--- src/rtl/btn_debounce_if.sv ---
// rtl/btn_debounce_if.sv - button conditioner pin/level/pulse bundle
interface btn_debounce_if #(
    parameter int NUM_BTN = 4
);
    logic [NUM_BTN-1:0] btn_n_raw;
    logic [NUM_BTN-1:0] btn_n;
    logic [NUM_BTN-1:0] press;
    // "release" is a reserved word, hence the suffix
    logic [NUM_BTN-1:0] release_pulse;
    logic               any_press;

    modport master (
        input  btn_n_raw,
        output btn_n,
        output press,
        output release_pulse,
        output any_press
    );

    modport slave (
        output btn_n_raw,
        input  btn_n,
        input  press,
        input  release_pulse,
        input  any_press
    );
endinterface

--- src/rtl/btn_debounce.sv ---
// rtl/btn_debounce.sv - per-button synchroniser and confirm-counter debouncer
module btn_debounce #(
    parameter int NUM_BTN         = 4,
    parameter int DEBOUNCE_CYCLES = 120000,
    parameter int CNT_W           = $clog2(DEBOUNCE_CYCLES) + 1
) (
    input  logic            clk,
    input  logic            rst_n,
    btn_debounce_if.master  bus
);

    typedef enum logic [1:0] {REL, CONF_P, PRS, CONF_R} state_e;

    localparam logic [CNT_W-1:0] CNT_MAX = CNT_W'(DEBOUNCE_CYCLES - 1);
    localparam logic [CNT_W-1:0] CNT_ONE = CNT_W'(1);

    logic [NUM_BTN-1:0] sync1_q, sync2_q;
    state_e             state_q [NUM_BTN];
    state_e             state_d [NUM_BTN];
    logic [CNT_W-1:0]   cnt_q   [NUM_BTN];
    logic [CNT_W-1:0]   cnt_d   [NUM_BTN];
    logic [NUM_BTN-1:0] btn_n_q, btn_n_d;
    logic [NUM_BTN-1:0] press_q, press_d;
    logic [NUM_BTN-1:0] release_q, release_d;
    logic               any_press_q, any_press_d;

    always_comb begin
        state_d   = state_q;
        cnt_d     = cnt_q;
        press_d   = '0;
        release_d = '0;
        btn_n_d   = '1;
        for (int i = 0; i < NUM_BTN; i++) begin
            case (state_q[i])
                REL: begin
                    if (!sync2_q[i]) begin
                        state_d[i] = CONF_P;
                        cnt_d[i]   = CNT_ONE;
                    end
                end
                CONF_P: begin
                    if (sync2_q[i]) begin
                        state_d[i] = REL;
                        cnt_d[i]   = '0;
                    end else if (cnt_q[i] == CNT_MAX) begin
                        state_d[i] = PRS;
                        cnt_d[i]   = '0;
                        press_d[i] = 1'b1;
                    end else begin
                        cnt_d[i] = cnt_q[i] + 1'b1;
                    end
                end
                PRS: begin
                    if (sync2_q[i]) begin
                        state_d[i] = CONF_R;
                        cnt_d[i]   = CNT_ONE;
                    end
                end
                CONF_R: begin
                    if (!sync2_q[i]) begin
                        state_d[i] = PRS;
                        cnt_d[i]   = '0;
                    end else if (cnt_q[i] == CNT_MAX) begin
                        state_d[i]   = REL;
                        cnt_d[i]     = '0;
                        release_d[i] = 1'b1;
                    end else begin
                        cnt_d[i] = cnt_q[i] + 1'b1;
                    end
                end
                default: begin
                    state_d[i] = REL;
                    cnt_d[i]   = '0;
                end
            endcase
            // The clean level follows the accepted state, so it is registered alongside it
            btn_n_d[i] = (state_d[i] == REL) || (state_d[i] == CONF_P);
        end
        any_press_d = |press_d;
    end

    always_ff @(posedge clk or negedge rst_n) begin
        if (!rst_n) begin
            sync1_q     <= '1;
            sync2_q     <= '1;
            btn_n_q     <= '1;
            press_q     <= '0;
            release_q   <= '0;
            any_press_q <= 1'b0;
            for (int i = 0; i < NUM_BTN; i++) begin
                state_q[i] <= REL;
                cnt_q[i]   <= '0;
            end
        end else begin
            sync1_q     <= bus.btn_n_raw;
            sync2_q     <= sync1_q;
            btn_n_q     <= btn_n_d;
            press_q     <= press_d;
            release_q   <= release_d;
            any_press_q <= any_press_d;
            for (int i = 0; i < NUM_BTN; i++) begin
                state_q[i] <= state_d[i];
                cnt_q[i]   <= cnt_d[i];
            end
        end
    end

    assign bus.btn_n         = btn_n_q;
    assign bus.press         = press_q;
    assign bus.release_pulse = release_q;
    assign bus.any_press     = any_press_q;

endmodule

--- src/flat_wrapper.sv ---
// flat-port wrapper written by rule: the top's interface ports become plain ports
module btn_debounce_flat 
#(
    parameter int NUM_BTN         = 4,
    parameter int DEBOUNCE_CYCLES = 120000,
    parameter int CNT_W           = $clog2(DEBOUNCE_CYCLES) + 1
)
  (clk, rst_n, bus_btn_n_raw, bus_btn_n, bus_press, bus_release_pulse, bus_any_press);
  btn_debounce_if #(.NUM_BTN(NUM_BTN)) bus_i ();
  input  logic clk;
  input  logic rst_n;
  input wire logic [$bits(bus_i.btn_n_raw)-1:0] bus_btn_n_raw;
  output wire logic [$bits(bus_i.btn_n)-1:0] bus_btn_n;
  output wire logic [$bits(bus_i.press)-1:0] bus_press;
  output wire logic [$bits(bus_i.release_pulse)-1:0] bus_release_pulse;
  output wire logic [$bits(bus_i.any_press)-1:0] bus_any_press;
  assign bus_i.btn_n_raw = bus_btn_n_raw;
  assign bus_btn_n = bus_i.btn_n;
  assign bus_press = bus_i.press;
  assign bus_release_pulse = bus_i.release_pulse;
  assign bus_any_press = bus_i.any_press;
  btn_debounce #(.NUM_BTN(NUM_BTN), .DEBOUNCE_CYCLES(DEBOUNCE_CYCLES), .CNT_W(CNT_W)) u_core (.clk(clk), .rst_n(rst_n), .bus(bus_i));
endmodule
--- config.mk ---
export PLATFORM = ihp-sg13g2
export DESIGN_NAME = btn_debounce_flat
export DESIGN_NICKNAME = d
export VERILOG_FILES = /design/src/rtl/btn_debounce_if.sv /design/src/rtl/btn_debounce.sv /design/src/flat_wrapper.sv
export SDC_FILE = /design/constraint.sdc
export NUM_CORES = 1
export LEC_CHECK = 0
export ABC_AREA = 0
export ABC_CLOCK_PERIOD_IN_PS = 1400
export CAP_MARGIN = 20
export CORE_UTILIZATION = 62
export CTS_CLUSTER_SIZE = 4
export DETAILED_ROUTE_END_ITERATION = 6
export DONT_BUFFER_PORTS = 1
export PLACE_DENSITY = 0.78
export SYNTH_ARGS = -nofsm -noshare
export SYNTH_HDL_FRONTEND = slang
export SYNTH_SLANG_ARGS = --single-unit
--- constraint.sdc ---
create_clock -name clk -period 1.4 [get_ports clk]
set_input_delay 0.14 -clock clk [delete_from_list [all_inputs] [get_ports clk]]
set_output_delay 0.14 -clock clk [all_outputs]
set_load 0.05 [all_outputs]
# After elaboration in Yosys (flattened, before gate mapping)
# Index checks and enable logic that the tools add are counted.
[totals] reg_bits=101 input_bits=6 out_inout_bits=13 wordCells=135
[classes] add_sub_neg=4 n_eq_ne=28 n_mux=72 n_reduce_logical=17
[ops] operator="$mux 18" count=20
[ops] operator="$pmux 18 s4" count=4
[ops] operator="$add 18x1->18 const B" count=4
[ops] operator="$eq 18x17->1 const B" count=4
[ops] operator="$mux 2" count=24
[ops] operator="$pmux 2 s4" count=4
[ops] operator="$mux 1" count=20
[ops] operator="$eq 2x1->1 const B" count=8
[ops] operator="$eq 2x2->1 const B" count=8
[ops] operator="$logic_not 2->1" count=8
[ops] operator="$ne 2x1->1 const B" count=4
[ops] operator="$ne 2x2->1 const B" count=4
[ops] operator="$reduce_and 2->1" count=4
[ops] operator="$logic_or 1x1->1" count=4
[ops] operator="$reduce_or 4->1" count=1

# Depth between registers and ports, before layout
# Gate-level depths: netlist (run 1).
[depth] depth_word=6 depth_mapped=8 depth_no_buf=5

# Worst setup path after synthesis (run 1)
# No wires, ideal clock.
[synth_path] path_kind="reg-to-reg" from="register u_core.cnt_q[1] (netlist bit)" to="register u_core.btn_n_q[3] (netlist: u_core.bus.btn_n[3])" setup_time_ps=120 arrival_ps=1132 required_ps=1280 slack_ps=147 stages_incl_launch_ff=8 path_buffers=2 period_less_slack_ps=1253 path_cell_list="dfrbpq_1 -> buf_8 -> and4_1 -> buf_8 -> and4_1 -> nand4_1 -> or2_1 -> mux2_1"
[synth_rtl] item="from (decl)" line="btn_debounce.sv:20" rtl="logic [CNT_W-1:0] cnt_q [NUM_BTN];"
[synth_rtl] item="from (signal, indexed assignment)" line="btn_debounce.sv:103" rtl="cnt_q[i] <= cnt_d[i];"
[synth_rtl] item="to (signal assigned)" line="btn_debounce.sv:97" rtl="btn_n_q <= btn_n_d;"
[synth_rtl] item="to (decl)" line="btn_debounce.sv:22" rtl="logic [NUM_BTN-1:0] btn_n_q, btn_n_d;"

# Final worst setup path (run 1)
[layout_path] from="register u_core.cnt_q[21] (netlist bit)" to="register u_core.any_press_q (netlist: u_core.bus.any_press)"
[layout_between] elab_chain_cells=5
[layout_rtl] item="$eq 18x17->1" line="btn_debounce.sv:45" rtl="end else if (cnt_q[i] == CNT_MAX) begin"
[layout_rtl] item="$mux 1" line="btn_debounce.sv:45"
[layout_rtl] item="$mux 1" line="btn_debounce.sv:42" rtl="if (sync2_q[i]) begin"
[layout_rtl] item="$mux 1" line="btn_debounce.sv:34" rtl="case (state_q[i])"
[layout_rtl] item="via u_core.press_d[2]" line="btn_debounce.sv:23" rtl="logic [NUM_BTN-1:0] press_q, press_d;"
[layout_rtl] item="$reduce_or 4->1" line="btn_debounce.sv:79" rtl="any_press_d = |press_d;"
[layout_rtl] item="via u_core.any_press_d" line="btn_debounce.sv:25" rtl="logic any_press_q, any_press_d;"
[layout_rtl] item="to (signal assigned)" line="btn_debounce.sv:100" rtl="any_press_q <= any_press_d;"
[layout_rtl] item="to (decl)" line="btn_debounce.sv:25"
# The timed path passes the listed nets, and every way through them passes these cells.
# A chain may end at the register's enable or synchronous reset.

==> results of run 1 <==
-- critical path, stage by stage (launching register included) --
cell,delay [ns]
dfrbpq_1,0.22
and4_2,0.23
and4_1,0.20
and4_2,0.22
and4_2,0.23
or4_1,0.10
-- power breakdown --
group | internal [uW] | switching (uW)
sequential | 3940 | 33.7
combinational | 53.6 | 104
clock | 886 | 715
total | 4880 | 852
-- worst paths after layout --
path | end | slack [ns] | depth (start not counted)
setup / recovery | u_core.bus.any_press | 0.09 | 5
hold / removal | u_core.cnt_q[27] | -0.09 | 0
setup reg to reg | u_core.bus.any_press | 0.09 | 5
hold reg to reg | u_core.sync2_q[3] | 0.19 | 0
max in group asynchronous | u_core.bus.press[0] | 1.38 | 0
min in group clk | u_core.sync2_q[3] | 0.19 | 0
-- Yosys cell counts (2+ instances only) --
| cell type | n |
|---|---|
| buf_2 | 9 |
| xor2_1 | 7 |
| mux2_1 | 3 |
| buf_8 | 6 |
| nand4_1 | 33 |
| nand2_1 | 39 |
| a21oi_1 | 31 |
| nor2_1 | 47 |
| or2_1 | 2 |
| xnor2_1 | 4 |
| nand3_1 | 68 |
| nor2b_1 | 3 |
| and4_1 | 15 |
| a21o_1 | 12 |
| buf_4 | 3 |
| inv_1 | 49 |
| dfrbpq_1 | 101 |
| nor4_2 | 3 |
| nor3_1 | 12 |
| nor3_2 | 4 |
| and3_1 | 6 |
| nand2b_1 | 5 |
| and2_1 | 13 |
| nor4_1 | 8 |
| nand3b_1 | 3 |
| a22oi_1 | 22 |
| buf_1 | 33 |
| or3_1 | 5 |
| o21ai_1 | 63 |
-- kinds of logic (layout without fill, tap and decap cells) --
| group | Yosys count | in the layout | synth area share |
|---|---|---|---|
| compound gates | 129 | 129 | 0.129 |
| buf+inv | 100 | 136 | 0.0790 |
| flops | 101 | 101 | 0.506 |
| mux | 3 | 3 | 0.00557 |
| xor+xnor | 11 | 11 | 0.0163 |
| simple gates | 270 | 270 | 0.264 |
-- per-stage QoR --
step	utilization	cells	power, uW
floorplan	-	614	4160
global placement	0.637	614	4150
detailed placement	0.637	614	4160
CTS	0.671	646	5770
global route	0.674	650	5910
finish	0.674	650	5730
-- sequential cells by signal, indices dropped and copies added, names as in the netlist --
register                  flops
u_core.cnt_q                 72
u_core.state_q                8
u_core.bus.btn_n              4
u_core.bus.press              4
u_core.bus.release_pulse      4
u_core.sync1_q                4
u_core.sync2_q                4
u_core.bus.any_press          1
-- timing repair --
item / 4_1_cts / 5_1_grt
gates resized for setup: 0 / 7
hold endpoints to repair: 78 / 89
setup buffers: 0 / 4
setup endpoints to repair: 0 / 13
-- area by class of cell --
| cell class | instances | area share |
|---|---|---|
| Sequential cell | 101 | 0.485 |
| Clock buffer | 17 | 0.0384 |
| Timing Repair Buffer | 59 | 0.0467 |
| Multi-Input combinational cell | 413 | 0.398 |
| Clock inverter | 11 | 0.00586 |
| Inverter | 49 | 0.0261 |
-- routing by layer --
| layer | up-vias | GRT usage | part of all wire |
|---|---|---|---|
| Metal1 | 2300 | - | - |
| Metal2 | 2062 | 0.210 | 0.53 |
| Metal3 | 108 | 0.124 | 0.44 |
| Metal4 | 0 | 0.00193 | 0.032 |
| Metal5 | - | 0 | 0 |
==> reports/results.tsv, run 1 <==
metric	value	unit
status	finished with violations	
violations	negative hold slack, max-fanout violations	
firstDrtPassIters	4	
layout_commonest_cell	dfrbpq_1	
io-pin-count	19	
cts_htree_levels	4	
grt_pass1_vias	4346	
leakage	0.358	uW
drc	0	
worstPathRequired	1.62	ns
max_freq	0.762	GHz
worst_pin_slew	0.305	ns
antenna_found_initial	0	
drt_wl_total	15000	microns
placed_cell_area	0.00965	sq mm
path_clk_slew	0.04	ns
n_antenna_cell	0	
synth_cell_types	34	
drv_fanout	1	
crit_start	u_core.cnt_q[21]	
finalSetupViolCount	0	
powerDensity	561	mW/mm^2
fp.dieH	161	microns
netlist_area	0.00978	sq mm
stdcell_area	0.0102	sq mm
maxCapViolations	0	
critPathLaunchType	flop	
critPathKind	reg2reg	
vias	4470	
end_kind	flop	
hold_slack	-0.0901	ns
hold_violations	101	
final_cell_mix	dfrbpq_1, nand3_1, o21ai_1	
cts_num_sinks	101	
grt_max_degree	102	
syn_nets	620	
die_w	161	microns
io_buffers	0	
ys_dominant_reg_cell	dfrbpq_1	
cts-root-buf	buf_4	
fin_skew	0.00791	ns
crit_fanout	5	
drt_iter0_markers	420	
syn_inst	614	
syn_to_final_growth	4.45	%
dp_slack	0.0331	ns
initial_core_util	0.645	
core_area	0.0152	sq mm
setup_ws	0.0882	ns
metal2_length	7900	microns
hpwlAfterDp	10400	microns
seq_area	0.00495	sq mm
drive_above_1_share	0.0569	
nets	647	
drtAntennaViolNets	0	
taps	0	
final_max_slew_viol_count	0	
ys_warn_count	1	
via_per_inst	6.88	
synth.area.top_cells	dfrbpq_1, nand3_1, o21ai_1, nand4_1, nor2_1	
yosys.area.top_type	dfrbpq_1	
fp-row-count	32	
fillers	717	
period_share	0.937	
multi_input_area	0.00407	sq mm
cts_buffer_depth	2	
place_congestion	0.484	
min_period	1.31	ns
wl_per_cell	23.1	microns
track_usage	0.0813	
yosys.area.top_type_share	0.506	
dr_wl_metal3	6660	microns
slew_headroom	0.879	
ys_seq_elements	101	
synth.avg_cell_area	15.9	sq um
fin_setup_tns	0	ns
clkLatencyLatePin	0.34	ns
wl_metal4	474	microns
grt_pass1_wl	25500	microns
holdBufCountCts	4	
rr_startpoint	u_core.cnt_q[21]	
synth-seq-area-share	0.506	
dieArea	0.0258	sq mm
hp-class	in2async	
cts_buffers	17	
crit_arrival	1.53	ns
cts_tree	done	
vdd.ir_drop.worst	8.86	mV
grt_overflow	0	
No activity file was read; power rests on OpenSTA's default activity.
==> run 2: changes to the inputs <==
--- a/config.mk
+++ b/config.mk
@@ -5,14 +5,14 @@
 export SDC_FILE = /design/constraint.sdc
 export NUM_CORES = 1
 export LEC_CHECK = 0
-export ABC_AREA = 0
+export ABC_AREA = 1
 export ABC_CLOCK_PERIOD_IN_PS = 1400
 export CAP_MARGIN = 20
 export CORE_UTILIZATION = 62
 export CTS_CLUSTER_SIZE = 4
 export DETAILED_ROUTE_END_ITERATION = 6
 export DONT_BUFFER_PORTS = 1
-export PLACE_DENSITY = 0.78
+export PLACE_DENSITY = 0.79
 export SYNTH_ARGS = -nofsm -noshare
 export SYNTH_HDL_FRONTEND = slang
 export SYNTH_SLANG_ARGS = --single-unit
==> reports/results.tsv, run 2 <==
metric	value	unit	change
path_cells	nand2_2 -> nor2_2 -> nand2_2 -> nor3_2 -> nand2_2 -> nor2_2 -> nand3_1 -> nand2b_1 -> nor2_2 -> nand2_2 -> nor2_2 -> buf_1 -> nand3_1 -> nand3_1 -> nand2_1		
clkLatencyLatePin	0.34	ns	about the same
regMostFlops	u_core.cnt_q		
powerDensity	565	mW/mm^2	+0.57%
syn_to_final_growth	17.4	%	
n_antenna_cell	0		unchanged
vdd.ir_drop.worst	7.58	mV	-14%
placed_cell_area	0.00906	sq mm	-6.1%
slew_headroom	0.865		-0.0136
cts_num_sinks	101		unchanged
final_cell_mix	inv_1, buf_1, dfrbpq_1		
rr_startpoint	u_core.cnt_q[19]		
drv_fanout	2		+1
place_congestion	0.459		-5.1%
fp-row-count	30		-6.3%
stdcell_area	0.0101	sq mm	-0.66%
cts_buffer_depth	2		unchanged
cts_tree	done		
worstPathRequired	1.62	ns	about the same
cts-root-buf	buf_4		
hpwlAfterDp	9350	microns	-10%
max_freq	0.646	GHz	-15%
track_usage	0.0807		-0.000560
yosys.area.top_type	dfrbpq_1		
crit_start	u_core.cnt_q[19]		
critPathKind	reg2reg		
synth-seq-area-share	0.572		+0.0662
critical_path.top_delay_family	simple AND/OR/NAND/NOR gates		
critPathLaunchType	flop		
cts_htree_levels	4		unchanged
hold_slack	-0.0859	ns	+0.00417 ns
maxCapViolations	0		unchanged
wl_per_cell	21.2	microns	-8.5%
drt_wl_total	14400	microns	-4.5%
yosysMostFrequentCell	inv_1		
dr_wl_metal3	5810	microns	-13%
ys_seq_elements	101		unchanged
antenna_found_initial	0		unchanged
via_per_inst	6.19		-10%
path_clk_slew	0.04	ns	about the same
cts_buffers	17		unchanged
finalSetupViolCount	28		+28
yosys.area.top_type_share	0.572		+0.0662
syn_inst	543		-12%
netlist_area	0.00865	sq mm	-12%
period_share	1.11		+0.168
dieArea	0.0234	sq mm	-9.1%
core_area	0.0133	sq mm	-12%
rsz0062_at_grt	yes		
die_w	153	microns	-4.7%
max_stage_delay	0.19	ns	-0.04 ns
final_max_slew_viol_count	0		unchanged
vias	4198		-6.1%
min_period	1.55	ns	+0.235 ns
slowest_stage	dfrbpq_2		
grt_max_degree	102		unchanged
syn_nets	549		-11%
multi_input_area	0.00323	sq mm	-21%
layout_commonest_cell	inv_1		
ys_dominant_reg_cell	dfrbpq_1		
metal2_length	7810	microns	-1.1%
taps	0		unchanged
drive_above_1_share	0.177		+0.120
grt_pass1_vias	3868		-11%
setup_ws	-0.147	ns	-0.235 ns
reg.largest.list	u_core.cnt_q: 72 flops, u_core.state_q: 8 flops		
io-pin-count	19		unchanged
wl_metal4	723	microns	+53%
grt_pass1_wl	22500	microns	-12%
crit_arrival	1.77	ns	+0.24 ns
status	finished with violations		
worst_pin_slew	0.339	ns	+0.0341 ns
violations	negative hold slack, max-fanout violations, negative setup slack		
fin_skew	0.00385	ns	-0.00406 ns
synth_common_cells	inv_1, dfrbpq_1, nand2_1		
hold_violations	88		-13%
path_buf_inv	1		+1
largest_register_ffs	72		unchanged
drtAntennaViolNets	0		unchanged
fp.dieH	153	microns	-4.7%
end_kind	flop		
nets	675		+4.3%
drc	0		unchanged
io_buffers	0		unchanged
firstDrtPassIters	5		+1
fillers	545		-24%
initial_core_util	0.648		+0.00308
synth.area.top_cells	dfrbpq_1, inv_1, o21ai_1, nand2_1, nand3_1		
hp-class	in2async		
synth.avg_cell_area	15.9	sq um	about the same
synth_cell_types	27		-21%
dp_slack	-0.198	ns	-0.231 ns
leakage	0.261	uW	-27%
crit_fanout	4		-1
grt_overflow	0		unchanged
ys_warn_count	1		unchanged
drt_iter0_markers	366		-13%
rrSetupSlack	-0.15	ns	-0.24 ns
seq_area	0.00496	sq mm	+0.29%
-- run 2: kinds of logic (layout without fill, tap and decap cells) --
| family | Yosys count | in the layout | share of synthesized area |
|---|---|---|---|
| compound gates | 88 | 88 | 0.0963 |
| buf+inv | 112 | 247 | 0.0720 |
| xor+xnor | 5 | 5 | 0.00839 |
| simple gates | 237 | 237 | 0.251 |
| flops | 101 | 101 | 0.572 |
-- run 2: path summary, 6_finish.rpt --
| check | to | depth (start not counted) |
|---|---|---|
| hold / removal | u_core.cnt_q[38] | 0 |
| setup reg to reg | u_core.cnt_q[33] | 15 |
| min in group clk | u_core.sync2_q[2] | 0 |
| max in group asynchronous | u_core.sync1_q[1] | 1 |
| setup / recovery | u_core.cnt_q[33] | 15 |
| hold reg to reg | u_core.sync2_q[2] | 0 |
-- run 2: layout make-up --
class                   instances  share of cell area
clock buffers                  17              0.0386
flip-flops and latches        101               0.489
clock inverters                11             0.00590
multi-input cells             330               0.319
repair buffers                112              0.0876
inverters                     107              0.0601
-- run 2: where the power goes --
group	total [uW]	switching [uW]	internal [uW]
logic	176	115	60.8
registers	3970	21.6	3950
clock network	1580	695	887
total	5730	832	4900
-- run 2: what timing repair did --
| item | in CTS | in global routing |
|---|---|---|
| pin swaps | 9 | 35 |
| endpoints found under the setup margin | 23 | 49 |
| endpoints found under the hold margin | 94 | 13 |
| hold buffers | 4 | 1 |
| resized for setup | 13 | 51 |
| setup buffers | 21 | 36 |
-- run 2: per-stage QoR --
| stage | setup TNS, ns | util | power (uW) | instances |
|---|---|---|---|---|
| floorplan | -0.433 | - | 4100 | 543 |
| global placement | -0.0474 | 0.679 | 4130 | 597 |
| detailed placement | -1.28 | 0.679 | 4140 | 597 |
| CTS | -1.08 | 0.732 | 5730 | 650 |
| global route | -5.72 | 0.761 | 5900 | 678 |
| finish | -1.87 | 0.761 | 5730 | 678 |
-- run 2: per-layer routing --
metal	share of wire	track usage	vias to the layer above
Metal5	0	0	-
Metal4	0.050	0	0
Metal3	0.41	0.116	169
Metal2	0.54	0.220	1899
Metal1	-	-	2130
